### config.mk
export PLATFORM = asap7
export DESIGN_NAME = issue_ctrl
export DESIGN_NICKNAME = d
export VERILOG_FILES = /design/src/rtl/issue_ctrl.sv
export SDC_FILE = /design/constraint.sdc
export NUM_CORES = 1
export LEC_CHECK = 0
export BUFFER_PORTS_ARGS = -buffer_cell BUFx2_ASAP7_75t_R
export CAP_MARGIN = 20
export CORE_MARGIN = 1
export CORE_UTILIZATION = 50
export CORNER = BC
export DETAILED_ROUTE_END_ITERATION = 8
export PLACE_DENSITY = 0.8
export RECOVER_POWER = 100
export SYNTH_ARGS = -nofsm -noshare
export SYNTH_HDL_FRONTEND = slang
export SYNTH_SLANG_ARGS = --single-unit
### constraint.sdc
# times in ps, capacitances in fF
create_clock -name clk -period 330 [get_ports clk]
set_clock_uncertainty 5 [all_clocks]
set_input_delay 82.5 -clock clk [delete_from_list [all_inputs] [get_ports clk]]
set_output_delay 82.5 -clock clk [all_outputs]
set_load 1 [all_outputs]
### src/rtl/issue_ctrl.sv
// Scoreboard issue controller between Decode and Execute: register-hazard and
// in-flight-window stalls, plus a front-end flush window after taken redirects.
module issue_ctrl #(
  parameter int unsigned MAX_INFLIGHT = 4,
  parameter int unsigned FLUSH_CYCLES = 2
) (
  input  logic        clk,
  input  logic        rst_n,
  input  logic        dec_valid,
  input  logic [4:0]  dec_rs0,
  input  logic [4:0]  dec_rs1,
  input  logic [4:0]  dec_rdt,
  input  logic        dec_use_rs0,
  input  logic        dec_use_rs1,
  input  logic        dec_wr_rd,
  input  logic        wb_valid,
  input  logic [4:0]  wb_rdt,
  input  logic        br_taken,
  output logic        issue,
  output logic        stall,
  output logic        flush,
  output logic [3:0]  inflight,
  output logic [31:0] busy
);

  localparam int unsigned CNT_W  = 4;
  localparam int unsigned FCNT_W = 3;
  localparam int unsigned SB_W   = 32;
  localparam logic [CNT_W-1:0]  MAX_CNT   = CNT_W'(MAX_INFLIGHT);
  localparam logic [FCNT_W-1:0] FCNT_LOAD = FCNT_W'(FLUSH_CYCLES - 1);

  typedef enum logic {S_RUN, S_FLUSH} state_t;

  state_t            r_state;
  state_t            w_state_nxt;
  logic [FCNT_W-1:0] r_fcnt;
  logic [FCNT_W-1:0] w_fcnt_nxt;
  logic [SB_W-1:0]   r_busy;
  logic [SB_W-1:0]   w_busy_nxt;
  logic [CNT_W-1:0]  r_inflight;
  logic [CNT_W-1:0]  w_inflight_nxt;
  logic              w_run;
  logic              w_hz_rs0;
  logic              w_hz_rs1;
  logic              w_hz_waw;
  logic              w_full;
  logic              w_wb_dec;

  assign busy     = r_busy;
  assign inflight = r_inflight;

  // Hazard detection; a writeback in the same cycle bypasses (write-first regfile).
  always_comb begin
    w_run    = (r_state == S_RUN);
    w_hz_rs0 = dec_use_rs0 & r_busy[dec_rs0] & ~(wb_valid & (wb_rdt == dec_rs0));
    w_hz_rs1 = dec_use_rs1 & r_busy[dec_rs1] & ~(wb_valid & (wb_rdt == dec_rs1));
    w_hz_waw = dec_wr_rd & (dec_rdt != 5'd0) & r_busy[dec_rdt]
             & ~(wb_valid & (wb_rdt == dec_rdt));
    w_full   = (r_inflight == MAX_CNT) & ~wb_valid;
    issue    = rst_n & dec_valid & w_run & ~br_taken
             & ~w_hz_rs0 & ~w_hz_rs1 & ~w_hz_waw & ~w_full;
    stall    = rst_n & dec_valid & w_run & ~br_taken & ~issue;
    flush    = rst_n & (br_taken | ~w_run);
  end

  // Redirect FSM: a taken branch (re)loads the squash countdown.
  always_comb begin
    w_state_nxt = r_state;
    w_fcnt_nxt  = r_fcnt;
    case (r_state)
      S_RUN: begin
        if (br_taken) begin
          w_state_nxt = S_FLUSH;
          w_fcnt_nxt  = FCNT_LOAD;
        end
      end
      S_FLUSH: begin
        if (br_taken) begin
          w_fcnt_nxt = FCNT_LOAD;
        end else if (r_fcnt == '0) begin
          w_state_nxt = S_RUN;
        end else begin
          w_fcnt_nxt = r_fcnt - FCNT_W'(1);
        end
      end
    endcase
  end

  // Scoreboard and window counter; clear before set so a same-cycle reuse stays busy.
  always_comb begin
    w_busy_nxt = r_busy;
    if (wb_valid) begin
      w_busy_nxt[wb_rdt] = 1'b0;
    end
    if (issue & dec_wr_rd & (dec_rdt != 5'd0)) begin
      w_busy_nxt[dec_rdt] = 1'b1;
    end
    w_busy_nxt[0] = 1'b0;

    w_wb_dec       = wb_valid & (r_inflight != '0);
    w_inflight_nxt = r_inflight;
    if (issue & ~w_wb_dec) begin
      w_inflight_nxt = r_inflight + CNT_W'(1);
    end else if (~issue & w_wb_dec) begin
      w_inflight_nxt = r_inflight - CNT_W'(1);
    end
  end

  always_ff @(posedge clk) begin
    if (!rst_n) begin
      r_state    <= S_RUN;
      r_fcnt     <= '0;
      r_busy     <= '0;
      r_inflight <= '0;
    end else begin
      r_state    <= w_state_nxt;
      r_fcnt     <= w_fcnt_nxt;
      r_busy     <= w_busy_nxt;
      r_inflight <= w_inflight_nxt;
    end
  end

endmodule

==> summary.txt, run 1 <==
Run status
  – Status: complete, but fails checks
  – Failing checks: negative setup slack

Place
  – DPL Wire Length: 1.06 mm
  – Placed instance count: 603
  – Pre-CTS setup slack: -46.4 ps
  – Post-place instance area: 58.5 um2
  – Count of input and output buffers: 65
  – Final GP Congestion: 0.602

Logic synthesis
  – Synth area leader: DFFHQNx1
  – Synthesized Nets: 469
  – Ys flop type: DFFHQNx1
  – Largest cells by area after synthesis: DFFHQNx1 (23%), OA211x2 (9.8%), NAND2x1 (8.8%), AND3x1 (5.7%), INVx1 (5.7%)
  – Synth cell types: 36
  – Gate Count Post-Synth: 440
  – Share of the yosys chip area belonging to registers: 23.3%
  – Synth Area per Inst: 0.111 um2
  – Yosys warning count: 1
  – Synth top area share: 23.3%
  – Async SR Flop Fraction: 0%
  – Syn Std Cell Area: a little under 50 um2
  – Register bit total from synthesis: 39

Detailed routing
  – Via-per-instance ratio: 7.72
  – Final ANT Viol Nets: 0
  – Routed wire length: around 1.4 mm
  – Routed len/inst: 2.20 um
  – Routed via count: 4792
  – M2 WL: 436 um
  – M3 routed WL: around 680 um
  – DR iter-0 viols: 176
  – Drt drc: 0
  – Detailed Routing Iterations Pass 1: 4
  – Highest routed layer: M5
  – M4 Wirelength: 204 um

Finish
  – # nets final: roughly 580
  – Non-filler cells, final: 621
  – Final core utilization: around 64%
  – Fin area: 60.9 um2
  – Filler cells: 517
  – Layout cell share with drive strength beyond 1: 45.9%
  – Most common library cell in the layout ignoring fill and taps: BUFx2
  – # diodes: 0
  – Area Growth Syn to Fin: 24.5%
  – Most frequent cells in the layout: BUFx2 (69), INVx1 (57), BUFx3 (53)

Setup path
  – Worst setup SP type: primary input
  – Worst Setup SP: dec_rdt[0]
  – Crit. End Element: output pin
  – Req. time, crit path: 243 ps
  – Arrival time worst endpoint: between 200 and 300 ps
  – Cell Chain, Critical Path: BUFx12f -> BUFx6f -> NOR2x1 -> AO21x1 -> AO32x1 -> OR5x1 -> OA21x2 -> AOI211x1 -> AND2x2 -> NOR2x1 -> BUFx3
  – Reg-to-Reg Start: busy[6]
  – Critical path type: in2out
  – Worst r2r path cells: 13
  – R2R setup slack: around 13 ps
  – Crit path to: stall
  – Most frequent CP cell: NOR2x1
  – Slowest cell delay on critical path: between 30 and 40 ps
  – Slowest-stage cell, CP: OR5x1
  – FF-to-FF End: inflight[2]
  – CP max FO: 6

Clock tree
  – Worst-skew pair later-pin latency: 40 ps
  – Clk root buf: BUFx2
  – Htree depth: 2
  – CTS tree: built
  – CTS buffer count: 5
  – Max clock buf depth: 2
  – Clock Pin Slew Worst Setup and Hold Paths: roughly 25 ps
  – Clk sinks: 39

Timing
  – Peak Freq: 2830 MHz
  – Max Slew Vio Count: 0
  – Unrepaired setup endpoints after global routing: true
  – Rel. slew slack: 63.0%
  – Endpoints failing setup: 2
  – Final Hold Viols: 0
  – Setup TNS: -39.9 ps
  – Worst hold slack: 41.3 ps
  – Transition time of the tightest slew-check pin: between 100 and 150 ps
  – Period minus WS final: roughly 350 ps
  – Period utilisation layout: 107%
  – Final setup margin: -23.4 ps

Floorplanning
  – Die width: 11.9 um
  – IO Pins: 67
  – Die height: 11.9 um
  – Initial core utilization: 51.2%
  – Placeable Area: 95.5 um2
  – FP Rows: 36
  – Die footprint: 141 um2

Power and ir drop
  – Power Density: 8260 nW/um2
  – VDD IR-drop max: 2.33 mV
  – PnR Total Power: 0.502 mW
  – Leakage: 41.2 nW

Hold path
  – Hold/Removal Path Class: reg2reg

Global routing
  – Total gr overflow: 0
  – Largest net degree at the start of global routing: 49
  – Global Route Usage Sum: 11.8%
  – First-pass GRT wire length: about 2.1 mm
  – Vias in the first global route: approximately 4300

Job
  – Maxcap violations: 0
-- per-layer routing --
metal	up-vias	global-route usage (%)
M1	1802	-
M2	2462	26.5
M3	470	24.7
M4	58	2.92
M5	0	2.94
M6	0	0
M7	-	0
-- area by class of cell --
cell class,instances,area (um2),share of cell area [%]
Tap cell,72,2.10,3.45
Clock buffer,8,0.671,1.10
Inverter,64,2.90,4.77
Timing Repair Buffer,131,11.6,19.0
Tie cell,1,0.0437,0.0719
Multi-Input combinational cell,306,32.2,52.9
Sequential cell,39,11.4,18.7
-- worst max-delay path, delay by kind of cell --
family,cells,cell delay (ps)
buffers and inverters,3,39
AND/OR/NAND/NOR,4,66
AO/OA/AOI/OAI,4,73
-- cell usage after synthesis (2+ instances only) --
library cell	count
AND2x2	11
AND3x1	32
AND3x2	3
AND4x1	11
AO21x1	26
AO222x2	3
AO22x1	4
AO22x2	10
AO32x1	10
AO32x2	6
AO33x2	3
AOI21x1	18
BUFx2	23
BUFx3	2
BUFx4f	2
BUFx6f	2
DFFHQNx1	39
INVx1	64
NAND2x1	49
NOR2x1	12
OA211x2	41
OA21x2	17
OR3x1	23
OR4x1	12
OR5x1	2
XOR2x2	5
-- worst min-delay path by stage --
stage,endpoint,slack (ps),depth (start not counted),from
CTS,busy[24],42,2,busy[24]
detailed placement,busy[24],41,2,busy[24]
global placement,busy[12],40,2,busy[12]
global route,busy[24],43,2,busy[24]
finish,busy[24],41,2,busy[24]
floorplan,busy[12],40,2,busy[12]
-- kinds of logic (layout without fill, tap and decap cells) --
| kind of cell | Yosys count | in the layout | share of synthesized area [%] |
|---|---|---|---|
| flip-flops | 39 | 39 | 23.3 |
| other | 1 | 1 | 0.0895 |
| adder cells (fa/ha/maj) | 1 | 1 | 0.418 |
| XOR/XNOR | 5 | 5 | 1.64 |
| AND/OR/NAND/NOR | 158 | 158 | 29.6 |
| AO/OA/AOI/OAI | 142 | 142 | 33.8 |
| buffers and inverters | 94 | 203 | 11.1 |
-- where the power goes --
part | switching, mW | internal (mW)
clock | 0.0600 | 0.0388
combinational | 0.100 | 0.102
sequential | 0.00997 | 0.192
total | 0.170 | 0.332
-- state kept, by name, summed over array words and instances, names as in the netlist --
register,cells
r_state,1
inflight,4
busy,31
r_fcnt,3
-- repair_timing --
item,in CTS,in global routing
cloned,6,0
hold buffers,0,0
gates resized for setup,28,3
pin swaps,9,4
setup endpoints to repair,2,2
setup buffers,4,0
Note: power is estimated with default switching activity, not from simulation.
==> run 2: changes to the inputs <==
--- a/config.mk
+++ b/config.mk
@@ -8,10 +8,10 @@
 export BUFFER_PORTS_ARGS = -buffer_cell BUFx2_ASAP7_75t_R
 export CAP_MARGIN = 20
 export CORE_MARGIN = 1
-export CORE_UTILIZATION = 50
+export CORE_UTILIZATION = 35
 export CORNER = BC
 export DETAILED_ROUTE_END_ITERATION = 8
-export PLACE_DENSITY = 0.8
+export PLACE_DENSITY = 0.61
 export RECOVER_POWER = 100
 export SYNTH_ARGS = -nofsm -noshare
 export SYNTH_HDL_FRONTEND = slang
==> run 2 against run 1 <==
The run still ends with negative setup slack unresolved. Die area grew 35%. Sequential share of layout area shrank 0.67 points. Register-to-register slack gained 4 ps. Via count grew 0.10%. First-iteration DRC count shrank 20%. Non-clock buffer count grew 11. Critical endpoint unchanged.
==> summary.txt, run 2 (synthesized netlist as in run 1, its figures left out) <==
Detailed routing
  – Routed wire length: roughly 1.5 mm
  – Via-per-instance ratio: between 7 and 8
  – Detailed Routing Iterations Pass 1: 4
  – DR iter-0 viols: 140
  – Drt drc: 0
  – Routed len/inst: 2.28 um
  – Routed via count: 4797
  – Final ANT Viol Nets: 0

Global routing
  – Total gr overflow: 0
  – Global Route Usage Sum: 9.06%
  – Largest net degree at the start of global routing: 49
  – Vias in the first global route: around 4300
  – First-pass GRT wire length: 2.21 mm

Setup path
  – Arrival time worst endpoint: 267 ps
  – Worst setup SP type: primary input
  – Reg-to-Reg Start: busy[6]
  – FF-to-FF End: inflight[2]
  – Worst r2r path cells: 13
  – Crit. End Element: output pin
  – Critical path type: in2out
  – CP max FO: 8
  – Worst Setup SP: dec_rdt[2]
  – Crit path to: stall
  – Req. time, crit path: about 240 ps
  – R2R setup slack: 17 ps

Power and ir drop
  – Leakage: 43.1 nW
  – PnR Total Power: 0.555 mW
  – VDD IR-drop max: 2.92 mV
  – Power Density: 8800 nW/um2

Place
  – Count of input and output buffers: 65
  – DPL Wire Length: approximately 1.2 mm
  – Final GP Congestion: about 0.6
  – Post-place instance area: 59.5 um2
  – Pre-CTS setup slack: -36.3 ps

Floorplanning
  – IO Pins: 67
  – Die footprint: roughly 190 um2
  – Initial core utilization: 35.8%
  – Die height: 13.8 um
  – Placeable Area: 137 um2
  – Die width: between 10 and 15 um
  – FP Rows: 43

Timing
  – Rel. slew slack: 61.9%
  – Transition time of the tightest slew-check pin: 122 ps
  – Setup TNS: -42.9 ps
  – Peak Freq: 2820 MHz
  – Final setup margin: -24.8 ps
  – Endpoints failing setup: 2
  – Unrepaired setup endpoints after global routing: true
  – Period minus WS final: 355 ps
  – Final Hold Viols: 0
  – Period utilisation layout: 108%
  – Max Slew Vio Count: 0

Clock tree
  – CTS hold repair buffers: 0
  – Clk sinks: 39
  – Worst-skew pair later-pin latency: 44 ps
  – Clk root buf: BUFx4
  – Max clock buf depth: 2
  – CTS tree: built
  – Htree depth: 2
  – CTS buffer count: 5
  – Clock Pin Slew Worst Setup and Hold Paths: 18 ps

Finish
  – Area Growth Syn to Fin: 29.1%
  – Most frequent cells in the layout: BUFx2 (63), BUFx3 (58), INVx1 (57)
  – Most common library cell in the layout ignoring fill and taps: BUFx2
  – Fin area: between 60 and 70 um2
  – # diodes: 0
  – Layout cell share with drive strength beyond 1: between 40% and 50%
  – Max FFs per register: 31
  – # nets final: around 590

Hold path
  – Hold/Removal Path Class: reg2reg

Run status
  – Failing checks: negative setup slack
  – Status: complete, but fails checks

Job
  – Maxcap violations: 0
## run 2: cell types whose count changed in the layout (fill, tap and decap cells not counted), sizes merged
cell  change
BUF       +9
INV       +2
## run 2: timing repair
item / CTS / global route
pin swaps: 6 / 13
endpoints found under the setup margin: 2 / 2
gates cloned: 2 / 3
resized for setup: 27 / 16
setup buffers: 5 / 4
## run 2: critical path: stages
cell	delay, ps
BUFx2	21
INVx2	11
AND2x2	20
AO32x1	20
OR5x1	33
OA21x2	21
AOI211x1	17
AND2x2	19
NOR2x1	7
BUFx3	14
## run 2: layout make-up
type / count / area, um2
repair buffers: 142 / 12.9
clock inverters: 2 / 0.146
clock buffers: 6 / 0.948
multi-input cells: 306 / 32.3
tie cells: 1 / 0.0437
flip-flops and latches: 39 / 11.4
inverters: 64 / 2.90
well taps: 86 / 2.51
fillers: 732 / 73.6
## run 2: per-stage QoR
step           hold WS (ps)  util, %  instances
2_1_floorplan          39.9        -        440
3_3_place_gp           40.6     43.5        624
3_5_place_dp           40.9     43.5        624
4_1_cts                41.3     45.4        639
5_1_grt                43.3     46.2        646
6_report               41.0     46.2        646
## run 2: power by group
part           total, mW  switching (mW)  internal (mW)
Combinational      0.207           0.101          0.106
Clock              0.146          0.0664         0.0798
Sequential         0.202         0.00990          0.192
Total              0.555           0.177          0.378
## run 2: worst min path at each step
stage / start / end / cells after the start
after CTS: busy[12] / busy[12] / 2
after detailed placement: busy[12] / busy[12] / 2
final: busy[12] / busy[12] / 2
after global placement: busy[4] / busy[4] / 2
after global routing: busy[12] / busy[12] / 2
after floorplan: busy[12] / busy[12] / 2
## run 2: metal layers
| layer | global-route usage, % | vias to the layer above | share of wire [%] | wire length (um) |
|---|---|---|---|---|
| M1 | - | 1824 | - | - |
| M2 | 19.9 | 2573 | 36 | 531 |
| M3 | 19.3 | 348 | 51 | 756 |
| M4 | 2.23 | 52 | 10 | 147 |
| M5 | 2.22 | 0 | 2.7 | 40 |
| M6 | 0 | 0 | 0 | 0 |
| M7 | 0 | - | 0 | 0 |
==> run 3: changes to the inputs <==
--- a/config.mk
+++ b/config.mk
@@ -5,7 +5,7 @@
 export SDC_FILE = /design/constraint.sdc
 export NUM_CORES = 1
 export LEC_CHECK = 0
-export BUFFER_PORTS_ARGS = -buffer_cell BUFx2_ASAP7_75t_R
+export BUFFER_PORTS_ARGS = -buffer_cell BUFx4_ASAP7_75t_R
 export CAP_MARGIN = 20
 export CORE_MARGIN = 1
 export CORE_UTILIZATION = 35
==> run 3 against run 2 <==
The flow still finishes with violations (negative setup slack). Non-clock buffer count down 2. Flip-flop and latch count unchanged. Power up 1.7%. Final area up 2.7%. Utilization up 1.2 points. Sequential power about the same. Cell count down 0.31%. Clock-buffer cell count unchanged. Largest cell class unchanged.
==> summary.txt, run 3 (synthesized netlist as in run 1, its figures left out) <==
Setup path
  – CP max FO: 7
  – Cell depth of the worst setup path: 11
  – Most frequent CP cell: BUFx12f
  – Delay-heaviest family, CP: compound AO/OA/AOI/OAI gates
  – Arrival time worst endpoint: between 200 and 300 ps
  – Reg-to-Reg Start: busy[6]
  – Worst setup SP type: primary input
  – Req. time, crit path: 243 ps
  – Crit. End Element: output pin
  – Crit path to: stall
  – Cell Chain, Critical Path: BUFx12f -> BUFx12f -> NOR2x2 -> AO21x1 -> AO32x1 -> OR5x1 -> OA21x2 -> AOI211x1 -> AND2x2 -> NOR2x1 -> BUFx4f
  – Slowest cell delay on critical path: around 33 ps
  – Buf/Inv on CP: 3
  – Worst Setup SP: dec_rdt[0]
  – Critical path type: in2out
  – FF-to-FF End: inflight[2]
  – Worst r2r path cells: 13
  – Slowest-stage cell, CP: OR5x1
  – R2R setup slack: 15 ps

Finish
  – Most common library cell in the layout ignoring fill and taps: BUFx4
  – # diodes: 0
  – Area Growth Syn to Fin: 32.6%
  – Max FFs per register: 31
  – Most frequent cells in the layout: BUFx4 (64), INVx1 (56), BUFx3 (54)
  – Layout cell share with drive strength beyond 1: between 40% and 50%
  – # nets final: 586

Detailed routing
  – Detailed Routing Iterations Pass 1: 4
  – M4 Wirelength: 143 um
  – Final ANT Viol Nets: 0
  – M3 routed WL: roughly 730 um
  – Drt drc: 0
  – Via-per-instance ratio: ~7.4
  – Routed wire length: 1.46 mm
  – M2 WL: 536 um
  – Routed via count: 4776
  – DR iter-0 viols: about 150
  – Routed len/inst: 2.27 um

Floorplanning
  – Die footprint: 191 um2
  – Placeable Area: 137 um2
  – IO Pins: 67
  – FP Rows: 43
  – Die height: 13.8 um
  – Die width: 13.8 um
  – Initial core utilization: ~36%

Run status
  – Status: complete, but fails checks
  – Failing checks: negative setup slack

Timing
  – Period minus WS final: 353 ps
  – Transition time of the tightest slew-check pin: 127 ps
  – Max Slew Vio Count: 0
  – Final setup margin: -22.6 ps
  – Worst hold slack: 41.3 ps
  – Final Hold Viols: 0
  – Period utilisation layout: 107%
  – Endpoints failing setup: 2
  – Unrepaired setup endpoints after global routing: true
  – Setup TNS: -41.7 ps
  – Rel. slew slack: 60.2%
  – Peak Freq: 2840 MHz

Clock tree
  – Clk sinks: 39
  – CTS buffer count: 5
  – CTS tree: built
  – Htree depth: 2
  – Clk root buf: BUFx4
  – Worst-skew pair later-pin latency: approximately 44 ps
  – Max clock buf depth: 2
  – Clock Pin Slew Worst Setup and Hold Paths: 19 ps
  – CTS hold repair buffers: 0

Power and ir drop
  – Power Density: 8710 nW/um2
  – VDD IR-drop max: 3.84 mV
  – PnR Total Power: 0.565 mW
  – Leakage: 45.2 nW

Hold path
  – Hold/Removal Path Class: reg2reg

Global routing
  – First-pass GRT wire length: 2.25 mm
  – Total gr overflow: 0
  – Largest net degree at the start of global routing: 49
  – Global Route Usage Sum: 9.23%
  – Vias in the first global route: 4393

Job
  – Maxcap violations: 0

Place
  – Count of input and output buffers: 65
  – Final GP Congestion: 0.602
  – DPL Wire Length: 1.18 mm
[run 3: cell types whose count changed in the layout (fill, tap and decap cells not counted), sizes merged]
cell / previous run / this run
BUF: 148 / 146
[run 3: tightest hold or removal path, delay by kind of cell, from the launching register on]
kind | cells | cell delay [ps]
AO/OA/AOI/OAI | 2 | 19
flip-flops | 1 | 40
[run 3: worst min path at each step]
stage                     endpoint  slack (ps)  cells after the start      from
after floorplan           busy[12]          40                      2  busy[12]
after global placement     busy[4]          41                      2   busy[4]
after detailed placement  busy[12]          41                      2  busy[12]
after CTS                 busy[24]          42                      2  busy[24]
after global routing      busy[12]          44                      2  busy[12]
final                     busy[24]          41                      2  busy[24]
[run 3: final cells by class]
cell class / instances / area, um2
repair buffers: 140 / 14.4
inverters: 64 / 2.93
tie cells: 1 / 0.0437
well taps: 86 / 2.51
fillers: 738 / 71.9
clock buffers: 6 / 0.948
clock inverters: 2 / 0.146
multi-input cells: 306 / 32.4
flip-flops and latches: 39 / 11.4
[run 3: per-layer routing]
layer / up-vias / share of wire [%] / track usage [%]
M1: 1820 / - / -
M2: 2528 / 37 / 20.4
M3: 355 / 50 / 19.5
M4: 73 / 9.8 / 2.14
M5: 0 / 3.5 / 2.47
M6: 0 / 0 / 0
M7: - / 0 / 0
[run 3: stage by stage]
step	std cells	worst slack (ps)	util [%]	instance area, um2
floorplan	440	-21.3	-	49.1
global placement	627	-45.7	45.2	61.8
detailed placement	627	-46.4	45.2	61.8
CTS	643	-24.0	47.4	64.8
global route	644	-28.1	47.4	64.8
finish	644	-22.6	47.4	64.8
[run 3: where the power goes]
part / total [mW] / internal [mW] / switching (mW)
clock network: 0.148 / 0.0798 / 0.0681
registers: 0.201 / 0.192 / 0.00964
logic: 0.215 / 0.114 / 0.101
[run 3: timing repair]
action | in CTS | in global routing
setup buffers | 3 | 1
endpoints found under the setup margin | 2 | 2
pin swaps | 14 | 4
gates resized for setup | 35 | 0
gates cloned | 5 | 0
